===== src/rtl/baccarat_fsm.sv =====
// Baccarat hand sequencer: turns step-button presses into card load strobes,
// applies the third-card rules and latches the win lights at the end of the hand.
module baccarat_fsm (
    input  logic       clk,
    input  logic       resetb,
    input  logic       key,
    input  logic [3:0] pscore,
    input  logic [3:0] dscore,
    input  logic [3:0] pcard3,
    output logic       load_pcard1,
    output logic       load_pcard2,
    output logic       load_pcard3,
    output logic       load_dcard1,
    output logic       load_dcard2,
    output logic       load_dcard3,
    output logic       player_win_light,
    output logic       dealer_win_light,
    output logic       hand_done
);

    // state    | meaning
    // S_P1     | waiting for press to deal player card 1
    // S_D1     | waiting for press to deal dealer card 1
    // S_P2     | waiting for press to deal player card 2
    // S_D2     | waiting for press to deal dealer card 2
    // S_EVAL   | press applies natural / player third-card rule
    // S_BANK   | press applies dealer third-card rule using player's third card
    // S_SETTLE | one cycle for datapath scores to settle, lights latch on exit
    // S_DONE   | hand finished, presses ignored until reset
    typedef enum logic [2:0] {
        S_P1, S_D1, S_P2, S_D2, S_EVAL, S_BANK, S_SETTLE, S_DONE
    } state_t;

    state_t     state, state_nxt;
    logic       key_q;
    logic       armed;
    logic       press;
    logic       dealer_draw;
    logic [3:0] v;

    always_ff @(posedge clk or negedge resetb) begin
        if (!resetb) begin
            state            <= S_P1;
            key_q            <= 1'b1;
            armed            <= 1'b0;
            player_win_light <= 1'b0;
            dealer_win_light <= 1'b0;
        end else begin
            state <= state_nxt;
            key_q <= key;
            armed <= armed | key;
            if (state == S_SETTLE) begin
                player_win_light <= (pscore >= dscore);
                dealer_win_light <= (dscore >= pscore);
            end
        end
    end

    // armed blocks a key that was already low when reset released from
    // counting as a press until it has been seen high at least once.
    assign press = resetb & key_q & ~key & armed;

    assign v = (pcard3 >= 4'd10) ? 4'd0 : pcard3;

    always_comb begin
        dealer_draw = 1'b0;
        case (dscore)
            4'd0, 4'd1, 4'd2: dealer_draw = 1'b1;
            4'd3:             dealer_draw = (v != 4'd8);
            4'd4:             dealer_draw = (v >= 4'd2) && (v <= 4'd7);
            4'd5:             dealer_draw = (v >= 4'd4) && (v <= 4'd7);
            4'd6:             dealer_draw = (v >= 4'd6) && (v <= 4'd7);
            default:          dealer_draw = 1'b0;
        endcase
    end

    always_comb begin
        state_nxt   = state;
        load_pcard1 = 1'b0;
        load_pcard2 = 1'b0;
        load_pcard3 = 1'b0;
        load_dcard1 = 1'b0;
        load_dcard2 = 1'b0;
        load_dcard3 = 1'b0;
        case (state)
            S_P1: if (press) begin
                load_pcard1 = 1'b1;
                state_nxt   = S_D1;
            end
            S_D1: if (press) begin
                load_dcard1 = 1'b1;
                state_nxt   = S_P2;
            end
            S_P2: if (press) begin
                load_pcard2 = 1'b1;
                state_nxt   = S_D2;
            end
            S_D2: if (press) begin
                load_dcard2 = 1'b1;
                state_nxt   = S_EVAL;
            end
            S_EVAL: if (press) begin
                if (pscore >= 4'd8 || dscore >= 4'd8) begin
                    state_nxt = S_SETTLE;
                end else if (pscore <= 4'd5) begin
                    load_pcard3 = 1'b1;
                    state_nxt   = S_BANK;
                end else begin
                    load_dcard3 = (dscore <= 4'd5);
                    state_nxt   = S_SETTLE;
                end
            end
            S_BANK: if (press) begin
                load_dcard3 = dealer_draw;
                state_nxt   = S_SETTLE;
            end
            S_SETTLE: state_nxt = S_DONE;
            S_DONE:   state_nxt = S_DONE;
            default:  state_nxt = S_P1;
        endcase
    end

    assign hand_done = (state == S_DONE);

endmodule

===== config.mk =====
export PLATFORM = ihp-sg13g2
export DESIGN_NAME = baccarat_fsm
export DESIGN_NICKNAME = d
export VERILOG_FILES = /design/src/rtl/baccarat_fsm.sv
export SDC_FILE = /design/constraint.sdc
export NUM_CORES = 1
export LEC_CHECK = 0
export BUFFER_PORTS_ARGS = -buffer_cell sg13g2_buf_2
export CAP_MARGIN = 20
export CORE_AREA = 20 20 83 86
export CTS_BUF_LIST = sg13g2_buf_16
export DETAILED_ROUTE_END_ITERATION = 8
export DIE_AREA = 0 0 103 106
export HOLD_SLACK_MARGIN = 0.12
export MAX_ROUTING_LAYER = Metal4
export PLACE_DENSITY = 0.51
export SLEW_MARGIN = 20
export SYNTH_ARGS = -nofsm -noshare
export SYNTH_HDL_FRONTEND = slang
export SYNTH_SLANG_ARGS = --single-unit

===== constraint.sdc =====
create_clock -name clk -period 1.2 [get_ports clk]
set_input_delay 0.3 -clock clk [delete_from_list [all_inputs] [get_ports clk]]
set_output_delay 0.3 -clock clk [all_outputs]
set_load 0.05 [all_outputs]

# Yosys cells after proc, flatten, opt, wreduce, memory -nomap -nowiden

Index checks and enable logic that the tools add are counted.

Register bits after elaboration: 7
Input bits: 15
Output and inout bits: 9
Logic and storage cells: 75

Magnitude comparators: 11
Equality and inequality tests: 20
Muxes and demuxes: 25
Bitwise gates (word level): 5
Reductions and logical operators: 9

Operator list:

| kind                                                                   | count |
|---|---|
| 3-bit case mux with 7 select lines                                     | 1 |
| 3-bit two-way mux                                                      | 6 |
| 1-bit two-way mux                                                      | 13 |
| 3-bit equality test (second input constant)                            | 4 |
| 4-bit by 3-bit equality test with 1-bit output (second input constant) | 3 |
| 4-bit >= comparator (second input constant)                            | 3 |
| 4-bit by 3-bit <= comparator with 1-bit output (second input constant) | 3 |
| 2-bit inequality test (second input constant)                          | 6 |
| 4-bit by 2-bit equality test with 1-bit output (second input constant) | 2 |
| 4-bit by 3-bit >= comparator with 1-bit output (second input constant) | 2 |
| 4-bit >= comparator                                                    | 2 |
| 3-bit by 2-bit equality test with 1-bit output (second input constant) | 2 |
| 6-bit AND reduction                                                    | 1 |
| 1-bit case mux with 5 select lines                                     | 1 |
| 4-bit by 1-bit equality test with 1-bit output (second input constant) | 1 |
| 4-bit by 2-bit >= comparator with 1-bit output (second input constant) | 1 |
| 4-bit logical NOT                                                      | 1 |
| 2-bit two-way mux                                                      | 2 |
| 4-bit two-way mux                                                      | 1 |
| 4-bit inequality test (second input constant)                          | 1 |
| 1-bit bitwise AND                                                      | 3 |
| 3-bit by 1-bit equality test with 1-bit output (second input constant) | 1 |
| 1-bit logical AND                                                      | 3 |
| 3-bit logical NOT                                                      | 1 |
| 6 further kinds                                                        | 6 |

# Logic depth before layout (Yosys ltp)

Gate-level depths: netlist of the first run.

Depth in word-level cells: 7
Mapped depth: 5
Depth with buffers taken out: 5

# Worst setup path before layout of the first run

OpenSTA, ideal clock, no wires.

Path kind: input to output
Start point: input key
End point: output load_pcard1
Data arrival time: 1.098 ns
Data required time: 0.900 ns
Slack: -0.198 ns
Stages on the path: 4
Path buffers: 0
Cells stage by stage: inv_2 > and4_2 > nand2_1 > nor3_1

Word-level cells in the longest chain between the ends: 5

Ends and longest elaborated chain:

| element                        | RTL line | source |
|---|---|---|
| from (decl)                    | 6        | `input logic key,` |
| 1-bit NOT                      | 61       | `assign press = resetb & key_q & ~key & armed;` |
| 1-bit bitwise AND (2 in a row) | 61       |  |
| 1-bit two-way mux              | 86       | `S_P1: if (press) begin` |
| 1-bit two-way mux              | 85       | `case (state)` |
| to (decl)                      | 10       | `output logic load_pcard1,` |

Every way passes these cells.

# Worst setup path after layout of the first run

Start point: input key
End point: output load_dcard3

Word-level cells in the longest chain between the ends: 5
Elaborated cells on any way between the ends: 6
Those cells by class: mux (3); bitwise (3)

Ends and longest elaborated chain:

| element                                     | RTL line | source |
|---|---|---|
| 1-bit NOT *                                 | 61       |  |
| 1-bit bitwise AND * (2 in a row)            | 61       |  |
| 1-bit two-way mux, on equally long branches | 113, 102 |  |
| 1-bit case mux with 2 select lines *        | 85       |  |
| to (decl)                                   | 15       | `output logic load_dcard3,` |

Every way passes the cells marked *; elsewhere a longest branch is shown, timed or not.

==> results of run 1 <==
[sequential cells by signal (all words and copies together) (netlist names)]
| register | flops |
|---|---|
| dealer_win_light | 1 |
| state | 3 |
| player_win_light | 1 |
| armed | 1 |
| key_q | 1 |
[path summary, 6_finish.rpt]
path / endpoint / slack, ns
worst max-delay path: load_dcard3 / -0.07
worst min-delay path: key_q$_DFF_PN1_ / 0.28
worst max register to register: player_win_light$_DFFE_PN0P_ / 0.28
worst min register to register: armed$_DFF_PN0_ / 0.30
max in group asynchronous: armed$_DFF_PN0_ / 0.63
min in group asynchronous: state[2]$_DFFE_PN0P_ / 0.55
[synth_stat cells, types with 2 or more instances]
library cell	instances	area [µm²]
sg13g2_a21oi_1	3	27.2
sg13g2_a221oi_1	2	29.0
sg13g2_dfrbpq_1	7	343
sg13g2_inv_2	2	14.5
sg13g2_nor2b_1	3	27.2
sg13g2_nor3_1	5	45.4
sg13g2_a22oi_1	3	32.5
sg13g2_nand2_1	8	58.1
sg13g2_nor2_1	12	87.1
sg13g2_o21ai_1	5	45.4
sg13g2_nand2b_1	5	45.4
sg13g2_inv_1	5	27.2
[layer usage]
| metal | track usage [%] | up-vias | share of wire (%) |
|---|---|---|---|
| Metal2 | 8.83 | 267 | 61 |
| Metal3 | 4.34 | 0 | 39 |
| Metal4 | 0 | 0 | 0 |
| Metal1 | - | 334 | - |
| Metal5 | - | - | 0 |
[worst max-delay path: cells and delay by family]
family          cells  cell delay [ns]
simple gates        3             0.38
buf+inv             3             0.23
compound gates      1             0.06
[report_power, final]
group / internal, mW / switching, mW
registers: 0.304 / 0.00243
logic: 0.0453 / 0.0487
clock network: 0.365 / 0.0893
[layout make-up]
cell class | count | area share, %
sequential | 7 | 22.9
inverter | 7 | 3.51
timing repair buffer | 36 | 26.5
clock buffer | 3 | 9.07
clock inverter | 1 | 0.363
multi-input combinational | 59 | 37.7
[per-stage QoR]
step	hold slack, ns	cell area [µm²]	utilization [%]
2_1_floorplan	0.278	963	-
5_1_grt	0.282	1500	39.8
3_5_place_dp	0.295	1240	32.9
3_3_place_gp	0.294	1240	32.9
4_1_cts	0.282	1480	39.2
6_report	0.285	1500	39.8
[kinds of logic (layout without fill, tap and decap cells)]
group           after synthesis  in the layout
buf+inv                       8             47
flops                         7              7
xor+xnor                      2              2
simple gates                 44             44
compound gates               13             13
[what timing repair did]
| item | 4_1_cts | 5_1_grt |
|---|---|---|
| setup endpoints to repair | 6 | 7 |
| endpoints found under the hold margin | 0 | 0 |
| pin swaps | 2 | 1 |
| resized for setup | 8 | 4 |
| setup buffers | 2 | 0 |
| hold buffers | 0 | 0 |
==> reports/metrics.cfg, run 1 <==
[floorplan]
floorplan.initialDensity_pct = 25.3
die-area_mm2 = 0.0109
rows = 16
design.portCount = 24
count_of_inserted_tapcells = 0
fp.dieH_um = 106
core_area_mm2 = 0.00377
die_w_um = 103

[cells_and_area]
antennaDiodeCount = 0
layout_common_cells = sg13g2_buf_2, sg13g2_buf_1, sg13g2_nor2_1
fillerInstances = 244
mostFrequentLayoutCell = sg13g2_buf_2
nets = 129
final_layout_size_suffix_gt1_share_pct = 31.0
multiInputGateArea_um2 = 566
final_cell_count_no_fill = 113
seq_area_um2 = 343
area_growth_pct = 56.9

[clock_tree]
cts_buffers = 3
clk_transition_reported_paths_ns = 0.02
tritoncts_clock_tree = built
clock_latency_ns = 0.12
clock-root-buffer = sg13g2_buf_16
cts_buffer_depth = 2
htree_levels = 1
numClockSinks = 7

[place]
dp.final_hpwl_mm = 1.98
dp_worst_setup_slack_ns = -0.123
routabilityCongestion = 0.605
dp.cells = 107
port-buffer-count = 23

[yosys]
post_synth_mux_area_share_pct = 0
netlist-cell-type-count = 26
synth.cell_area_um2 = 956
synth_comb_area_leader = simple AND/OR/NAND/NOR gates
mappedNetlistNets = 89
yosys.area_share.xor_xnor_pct = 3.04
synth-compound-area-share_pct = 14.0
synthesis.yosys.warnings = 1
postSynthCellCount = 74
ys_ff_latch = 7
post_synth.cell_area_avg_um2 = 12.9
ys_seq_area_share_pct = 35.9
share_of_synthesized_cell_area_in_and_or_nand_and_nor_gates_pct = 41.8
synth_top_flop_cell = sg13g2_dfrbpq_1

[drt]
detail_route.wirelength.metal2_mm = 1.38
wl_metal3_um = 886
detailroute.via_count = 601
routed_via_density = 5.32
wl_per_cell_um = 20.0
metal4_wire_length_um = 0
remaining_drc_errors = 0
drt_wl_total_mm = 2.26
drt.antenna.violating_nets = 0
dr.first_iter.drc_count = 34
drtPass1Iterations = 2

[critical_path]
timing_worst_setup_path_type = in2out
cp_cell_sequence = buf_16, inv_8, and4_2, and2_2, nand4_1, o21ai_1, buf_4
crit_fanout = 3
critical_path.slowest_cell = sg13g2_and4_2
critical_path.reg2reg.startpoint = state[2]$_DFFE_PN0P_
worstPathRequired_ns = 0.90
endpoint_arrival_time_on_the_critical_path_ns = 0.97
ff2ff_path_depth = 5
endpoint_kind = output pin
worst_setup_path_start_kind = input port
crit_start = key
slowest_delay_ns = 0.17

[global_route]
grt_antenna_before_repair = 0
combined_global_route_utilization_of_all_metal_layers_pct = 4.39
grt_pass1_vias = 658
gr-total-overflow = 0
grt_max_degree = 9
grt_pass1_wl_mm = 3.72

[timing]
hold_viol = 0
fin_crit_sh_pct = 106
fanout_violations = 0
period_needed_ns = 1.27
setup_tns_ns = -0.176
final.setup.worst_slack_ns = -0.0674
final-setup-viol-count = 4
tightest_slew_ns = 0.236
finalClockSkew_ns = 0.000797
slew_headroom_pct = 90.6
maxSlewViolCount = 0
setup_repair_after_global_routing_missed_its_margin = yes
maxClockFrequency_ghz = 0.789

[pwr]
power_leakage_nw = 154
totalPowerFinal_mw = 0.855
pwr_density_cell_mw_per_mm2 = 570
irDropWorstVdd_v = 0.000831

[min_path]
hold_path_class = in2reg
hold_path.startpoint = key
min_delay_path_depth = 2

[job]
drv.max_cap_violation_count = 0

[outcome]
violations = negative setup slack
status = complete, but fails checks

Power figures use the tool's default switching activity.
==> run 2, diff against run 1 <==
--- a/config.mk
+++ b/config.mk
@@ -5,15 +5,15 @@
 export SDC_FILE = /design/constraint.sdc
 export NUM_CORES = 1
 export LEC_CHECK = 0
+export ABC_AREA = 1
 export BUFFER_PORTS_ARGS = -buffer_cell sg13g2_buf_2
-export CAP_MARGIN = 20
 export CORE_AREA = 20 20 83 86
 export CTS_BUF_LIST = sg13g2_buf_16
 export DETAILED_ROUTE_END_ITERATION = 8
 export DIE_AREA = 0 0 103 106
 export HOLD_SLACK_MARGIN = 0.12
 export MAX_ROUTING_LAYER = Metal4
-export PLACE_DENSITY = 0.51
+export PLACE_DENSITY = 0.46
 export SLEW_MARGIN = 20
 export SYNTH_ARGS = -nofsm -noshare
 export SYNTH_HDL_FRONTEND = slang
==> reports/metrics.cfg, run 2 <==
[clock_tree]
cts_buffers = 3  ; unchanged
clk_transition_reported_paths_ns = 0.02  ; about the same
clock-root-buffer = sg13g2_buf_16
clock_latency_ns = 0.12  ; about the same
numClockSinks = 7  ; unchanged
tritoncts_clock_tree = built
htree_levels = 1  ; unchanged
cts_buffer_depth = 2  ; unchanged

[floorplan]
die-area_mm2 = 0.0109  ; unchanged
core_area_mm2 = 0.00377  ; unchanged
rows = 16  ; unchanged
count_of_inserted_tapcells = 0  ; unchanged
design.portCount = 24  ; unchanged
die_w_um = 103  ; unchanged
floorplan.initialDensity_pct = 27.9  ; +2.6 points
fp.dieH_um = 106  ; unchanged

[critical_path]
endpoint_kind = output pin
r2r_setup_slack_ns = 0.39  ; +0.11 ns
ff2ff_path_depth = 4  ; -1
timing_worst_setup_path_type = in2out
worst_setup_path_start_kind = input port
worstPathRequired_ns = 0.90  ; about the same
endpoint_arrival_time_on_the_critical_path_ns = 0.90  ; -0.07 ns
crit_fanout = 2  ; -1

[yosys]
post_synth_main_area_contributors = sg13g2_dfrbpq_1, sg13g2_nand2_1, sg13g2_nand3_1
synthesis.yosys.warnings = 1  ; unchanged
ys_seq_area_share_pct = 32.5  ; -3.3 points
synth.cell_area_mm2 = 0.00105  ; +10%
postSynthCellCount = 83  ; +12%
post_synth_mux_area_share_pct = 1.72  ; +1.7 points
synth_top_flop_cell = sg13g2_dfrbpq_1
yosysMostFrequentCell = sg13g2_nand2_1
synth-compound-area-share_pct = 8.08  ; -5.9 points
netlist.area_leader.share_pct = 32.5  ; -3.3 points
post_synth.cell_area_avg_um2 = 12.7  ; -1.7%
yosys-top-cells-count = sg13g2_nand2_1, sg13g2_nand3_1, sg13g2_dfrbpq_1, sg13g2_nor2_1, sg13g2_inv_2
mappedNetlistNets = 98  ; +10%
share_of_synthesized_cell_area_in_and_or_nand_and_nor_gates_pct = 43.0  ; +1.3 points
netlist.top_cell.by_area = sg13g2_dfrbpq_1
netlist-cell-type-count = 22  ; -15%
synth_comb_area_leader = simple AND/OR/NAND/NOR gates
ys_ff_latch = 7  ; unchanged
yosys.area_share.xor_xnor_pct = 5.51  ; +2.5 points

[global_route]
grt_pass1_wl_mm = 4.21  ; +13%
combined_global_route_utilization_of_all_metal_layers_pct = 4.85  ; +0.46 points
grt_max_degree = 8  ; -1
gr-total-overflow = 0  ; unchanged
grt_pass1_vias = 709  ; +7.8%
grt_antenna_before_repair = 0  ; unchanged

[drt]
drt_wl_total_mm = 2.55  ; +13%
detail_route.wirelength.metal2_mm = 1.54  ; +11%
metal4_wire_length_um = 0  ; unchanged
routed_via_density = 4.94  ; -7.2%
wl_metal3_mm = 1.02  ; +15%
drtPass1Iterations = 3  ; +1
remaining_drc_errors = 0  ; unchanged
drt.antenna.violating_nets = 0  ; unchanged
detailroute.via_count = 637  ; +6.0%
wl_per_cell_um = 19.8  ; -1.3%
dr.first_iter.drc_count = 17  ; -50%

[outcome]
violations = negative setup slack
status = complete, but fails checks

[cells_and_area]
mostFrequentLayoutCell = sg13g2_buf_1
largest_register_ff_count = 3  ; unchanged
final_cell_count_no_fill = 129  ; +14%
layout_common_cells = sg13g2_buf_1, sg13g2_buf_2, sg13g2_nand2_1
registers.top_by_ff_count = state
final_layout_size_suffix_gt1_share_pct = 45.0  ; +14 points
final_cell_area_mm2 = 0.00184  ; +23%
antennaDiodeCount = 0  ; unchanged
nets = 145  ; +12%
area_growth_pct = 74.9

[timing]
final-setup-viol-count = 1  ; -3
maxSlewViolCount = 0  ; unchanged
period_needed_ns = 1.20  ; -0.0671 ns
fin_crit_sh_pct = 100  ; -5.6 points
setup_repair_after_global_routing_missed_its_margin = yes
hold_viol = 0  ; unchanged
fanout_violations = 0  ; unchanged
tightest_slew_ns = 0.182  ; -0.0537 ns
slew_headroom_pct = 92.7  ; +2.1 points
final.setup.worst_slack_ns = -0.000339  ; +0.0671 ns
maxClockFrequency_ghz = 0.833  ; +5.6%
setup_tns_ns = -0.000339  ; +0.176 ns
finalClockSkew_ns = 0.000376  ; -0.000421 ns

[min_path]
hold_path_class = reg2reg
min_delay_path_depth = 1  ; -1

[pwr]
irDropWorstVdd_v = 0.00166  ; +100%
power_leakage_nw = 138  ; -11%
pwr_density_cell_mw_per_mm2 = 539  ; -5.5%

[place]
port-buffer-count = 23  ; unchanged
dp.cells = 124  ; +16%
dp.final_hpwl_mm = 2.06  ; +4.1%
routabilityCongestion = 0.627  ; +3.5%
dpl-instance-area_mm2 = 0.00140  ; +13%

[job]
drv.max_cap_violation_count = 0  ; unchanged

run 2: cell types whose count changed after synthesis, moves of 3 or more:
cell | before | now
sg13g2_nor2_1 | 12 | 7
sg13g2_nand2_2 | 1 | 4
sg13g2_inv_2 | 2 | 6
sg13g2_nand3_1 | 1 | 8
sg13g2_nand2_1 | 8 | 16
run 2: critical path, cell delays in order:
cell            delay (ns)
sg13g2_buf_8          0.06
sg13g2_buf_2          0.08
sg13g2_nor2_2         0.05
sg13g2_o21ai_1        0.10
sg13g2_nor4_2         0.18
sg13g2_buf_8          0.14
run 2: layout make-up:
type,instances,area (µm²)
fillers,240,1930
multi-input cells,65,668
repair buffers,42,577
flip-flops and latches,7,347
clock buffers,3,136
inverters,11,111
clock inverters,1,5.44
run 2: logic make-up (layout without fill, tap and decap cells):
logic type,after synthesis,count (layout)
AOI/OAI and AO/OA,9,9
xor gates and xnor gates,4,4
buffers and inverters,11,57
DFF,7,7
muxes,1,1
and+or+nand+nor,51,51
run 2: power breakdown:
part / internal [mW] / total, mW / switching [mW]
logic: 0.0860 / 0.192 / 0.106
clock network: 0.365 / 0.452 / 0.0868
registers: 0.340 / 0.350 / 0.00933
run 2: per-stage QoR:
stage	setup slack, ns	power (mW)	hold slack (ns)	util, %
global placement	-0.0503	0.519	0.279	37.1
global route	-0.0331	1.03	0.290	48.8
detailed placement	-0.0623	0.520	0.275	37.1
finish	-0.000339	0.993	0.279	48.8
CTS	-0.00230	0.990	0.280	44.9
floorplan	-0.176	0.452	0.261	-
run 2: worst paths after layout:
path,startpoint,end
max in group asynchronous,resetb,state[1]$_DFFE_PN0P_
max reg2reg,state[1]$_DFFE_PN0P_,dealer_win_light$_DFFE_PN0P_
min in group asynchronous,resetb,state[0]$_DFFE_PN0P_
min,armed$_DFF_PN0_,armed$_DFF_PN0_
max,pscore[3],load_pcard3
min reg2reg,armed$_DFF_PN0_,armed$_DFF_PN0_
run 2: layer usage:
| metal | track usage (%) | vias up | part of all wire, % |
|---|---|---|---|
| Metal2 | 9.66 | 267 | 60 |
| Metal5 | - | - | 0 |
| Metal1 | - | 370 | - |
| Metal3 | 4.87 | 0 | 40 |
| Metal4 | 0 | 0 | 0 |
run 2: repair_timing:
| item | CTS | global route |
|---|---|---|
| resized for setup | 18 | 19 |
| setup buffers | 1 | 0 |
| hold buffers | 0 | 0 |
| endpoints found under the setup margin | 5 | 6 |
| pin swaps | 5 | 4 |
==> run 3, diff against run 2 <==
==> constraint.sdc (replaced) <==
create_clock -name clk -period 1.4 [get_ports clk]
set_input_delay 0.35 -clock clk [delete_from_list [all_inputs] [get_ports clk]]
set_output_delay 0.35 -clock clk [all_outputs]
set_load 0.02 [all_outputs]
==> reports/metrics.cfg, run 3 (synthesized netlist as in run 2, its figures left out) <==
[critical_path]
r2r_setup_slack_ns = 0.54  ; +0.15 ns
worstPathRequired_ns = 1.05  ; +0.15 ns
crit_fanout = 4  ; +2
critical_path.reg2reg.startpoint = state[1]$_DFFE_PN0P_
worst_setup_path_start_kind = input port
endpoint_arrival_time_on_the_critical_path_ns = 0.97  ; +0.07 ns
timing_worst_setup_path_type = in2out
r2r_end = dealer_win_light$_DFFE_PN0P_
endpoint_kind = output pin
crit_start = key
ff2ff_path_depth = 3  ; -1

[global_route]
combined_global_route_utilization_of_all_metal_layers_pct = 4.05  ; -0.80 points
grt_antenna_before_repair = 0  ; unchanged
grt_max_degree = 8  ; unchanged
gr-total-overflow = 0  ; unchanged
grt_pass1_vias = 606  ; -15%
grt_pass1_wl_mm = 3.49  ; -17%

[outcome]
status = finished, final reports clean

[pwr]
totalPowerFinal_mw = 0.789  ; -21%
comb_power_share_pct = 13.5  ; -5.8 points
irDropWorstVdd_v = 0.00227  ; +37%
p_seq_share_pct = 37.9  ; +2.7 points
internal_power_mw = 0.653  ; -17%
power_leakage_nw = 150  ; +8.5%
switching_power_total_mw = 0.136  ; -33%
power_frac_clock_pct = 48.6  ; +3.1 points
switching_share_pct = 17.2  ; -3.1 points
pwr_density_cell_mw_per_mm2 = 543  ; +0.78%

[cells_and_area]
final_cell_count_no_fill = 112  ; -13%
antennaDiodeCount = 0  ; unchanged
final_layout_size_suffix_gt1_share_pct = 41.1  ; -3.9 points
multiInputGateArea_um2 = 635  ; -4.9%
seq_area_um2 = 343  ; -1.0%
largest_register_ff_count = 3  ; unchanged
registers.top_by_ff_count = state
area_growth_pct = 37.9
nets = 128  ; -12%
layout_common_cells = sg13g2_buf_2, sg13g2_nand2_1, sg13g2_nand3_1
fillerInstances = 271  ; +13%
mostFrequentLayoutCell = sg13g2_buf_2

[timing]
hold_viol = 0  ; unchanged
period_needed_ns = 1.32
maxClockFrequency_ghz = 0.757
tightest_slew_ns = 0.201  ; +0.0187 ns
fanout_violations = 0  ; unchanged
setup_tns_ns = 0  ; +0.000339 ns
final-setup-viol-count = 0  ; -1
fin_crit_sh_pct = 94.4
slew_headroom_pct = 92.0  ; -0.75 points
finalClockSkew_ns = 0.000146  ; -0.000230 ns
setup_repair_after_global_routing_missed_its_margin = no
maxSlewViolCount = 0  ; unchanged

[min_path]
hold_path.startpoint = armed$_DFF_PN0_
hold_path_class = reg2reg
min_delay_path_depth = 1  ; unchanged
min_to = armed$_DFF_PN0_

[floorplan]
die-area_mm2 = 0.0109  ; unchanged
rows = 16  ; unchanged
die_w_um = 103  ; unchanged
count_of_inserted_tapcells = 0  ; unchanged
fp.dieH_um = 106  ; unchanged
floorplan.initialDensity_pct = 27.9  ; unchanged
design.portCount = 24  ; unchanged
core_area_mm2 = 0.00377  ; unchanged

[clock_tree]
clk_transition_reported_paths_ns = 0.02  ; about the same
post_cts_hold_buffer_count = 0  ; unchanged
htree_levels = 1  ; unchanged
tritoncts_clock_tree = built
clock_latency_ns = 0.12  ; about the same
numClockSinks = 7  ; unchanged
cts_buffer_depth = 2  ; unchanged
cts_buffers = 3  ; unchanged
clock-root-buffer = sg13g2_buf_16

[job]
drv.max_cap_violation_count = 0  ; unchanged

[place]
routabilityCongestion = 0.625  ; -0.27%
dp.final_hpwl_mm = 1.90  ; -7.7%
port-buffer-count = 23  ; unchanged
dp.cells = 108  ; -13%

[drt]
remaining_drc_errors = 0  ; unchanged
routed_via_density = 5.00  ; +1.3%
drt.antenna.violating_nets = 0  ; unchanged
detailroute.via_count = 560  ; -12%
wl_per_cell_um = 19.3  ; -2.5%
drt_wl_total_mm = 2.16  ; -15%
drtPass1Iterations = 4  ; +1
dr.first_iter.drc_count = 18  ; +1

run 3: changes by cell type in the layout (fill, tap and decap cells not counted), moves of 3 or more:
cell / before / now
sg13g2_buf_1: 16 / 2
sg13g2_buf_16: 6 / 3
sg13g2_nor2_2: 6 / 2
sg13g2_buf_8: 8 / 1
sg13g2_buf_2: 15 / 22
sg13g2_nor2_1: 3 / 7
run 3: cell type report:
class / instances / share of cell area [%]
clock buffers: 3 / 9.36
multi-input cells: 65 / 43.7
inverters: 11 / 6.62
clock inverters: 1 / 0.375
flip-flops and latches: 7 / 23.6
repair buffers: 25 / 16.4
run 3: worst max-delay path: stages:
cell	delay, ns
sg13g2_buf_2	0.06
sg13g2_nor2_1	0.06
sg13g2_and3_2	0.17
sg13g2_nand2_1	0.10
sg13g2_nor3_1	0.10
sg13g2_buf_2	0.13
run 3: through the flow:
stage | hold WS (ns) | setup slack, ns | cell area [µm²] | utilization, %
2_1_floorplan | 0.261 | 0.188 | 1050 | -
3_3_place_gp | 0.274 | 0.0854 | 1280 | 33.8
3_5_place_dp | 0.280 | 0.0777 | 1280 | 33.8
4_1_cts | 0.287 | 0.0736 | 1420 | 37.6
5_1_grt | 0.297 | 0.00275 | 1450 | 38.5
6_report | 0.285 | 0.0790 | 1450 | 38.5
run 3: timing repair:
item,4_1_cts,5_1_grt
gates resized for setup,0,4
setup endpoints to repair,0,1
setup buffers,0,0
run 3: how the worst max path moves through the flow:
stage / endpoint / slack, ns
final: load_pcard2 / 0.08
after global routing: load_pcard2 / 0.003
after CTS: load_pcard2 / 0.07
after detailed placement: load_pcard2 / 0.08
after global placement: load_dcard3 / 0.09
after floorplan: load_dcard1 / 0.19
run 3: power by group through the flow:
stage          Sequential [mW]  Clock (mW)  Combinational [mW]
4_1_cts                  0.300       0.389               0.108
2_1_floorplan            0.315           0              0.0432
3_5_place_dp             0.301           0               0.108
3_3_place_gp             0.301           0               0.107
5_1_grt                  0.302       0.397               0.118
6_report                 0.299       0.384               0.106
run 3: metal layers:
layer | track usage, % | wire length, µm | vias to the layer above
Metal5 | - | 0 | -
Metal3 | 4.21 | 853 | 0
Metal4 | 0 | 0 | 0
Metal1 | - | - | 334
Metal2 | 7.86 | 1310 | 226
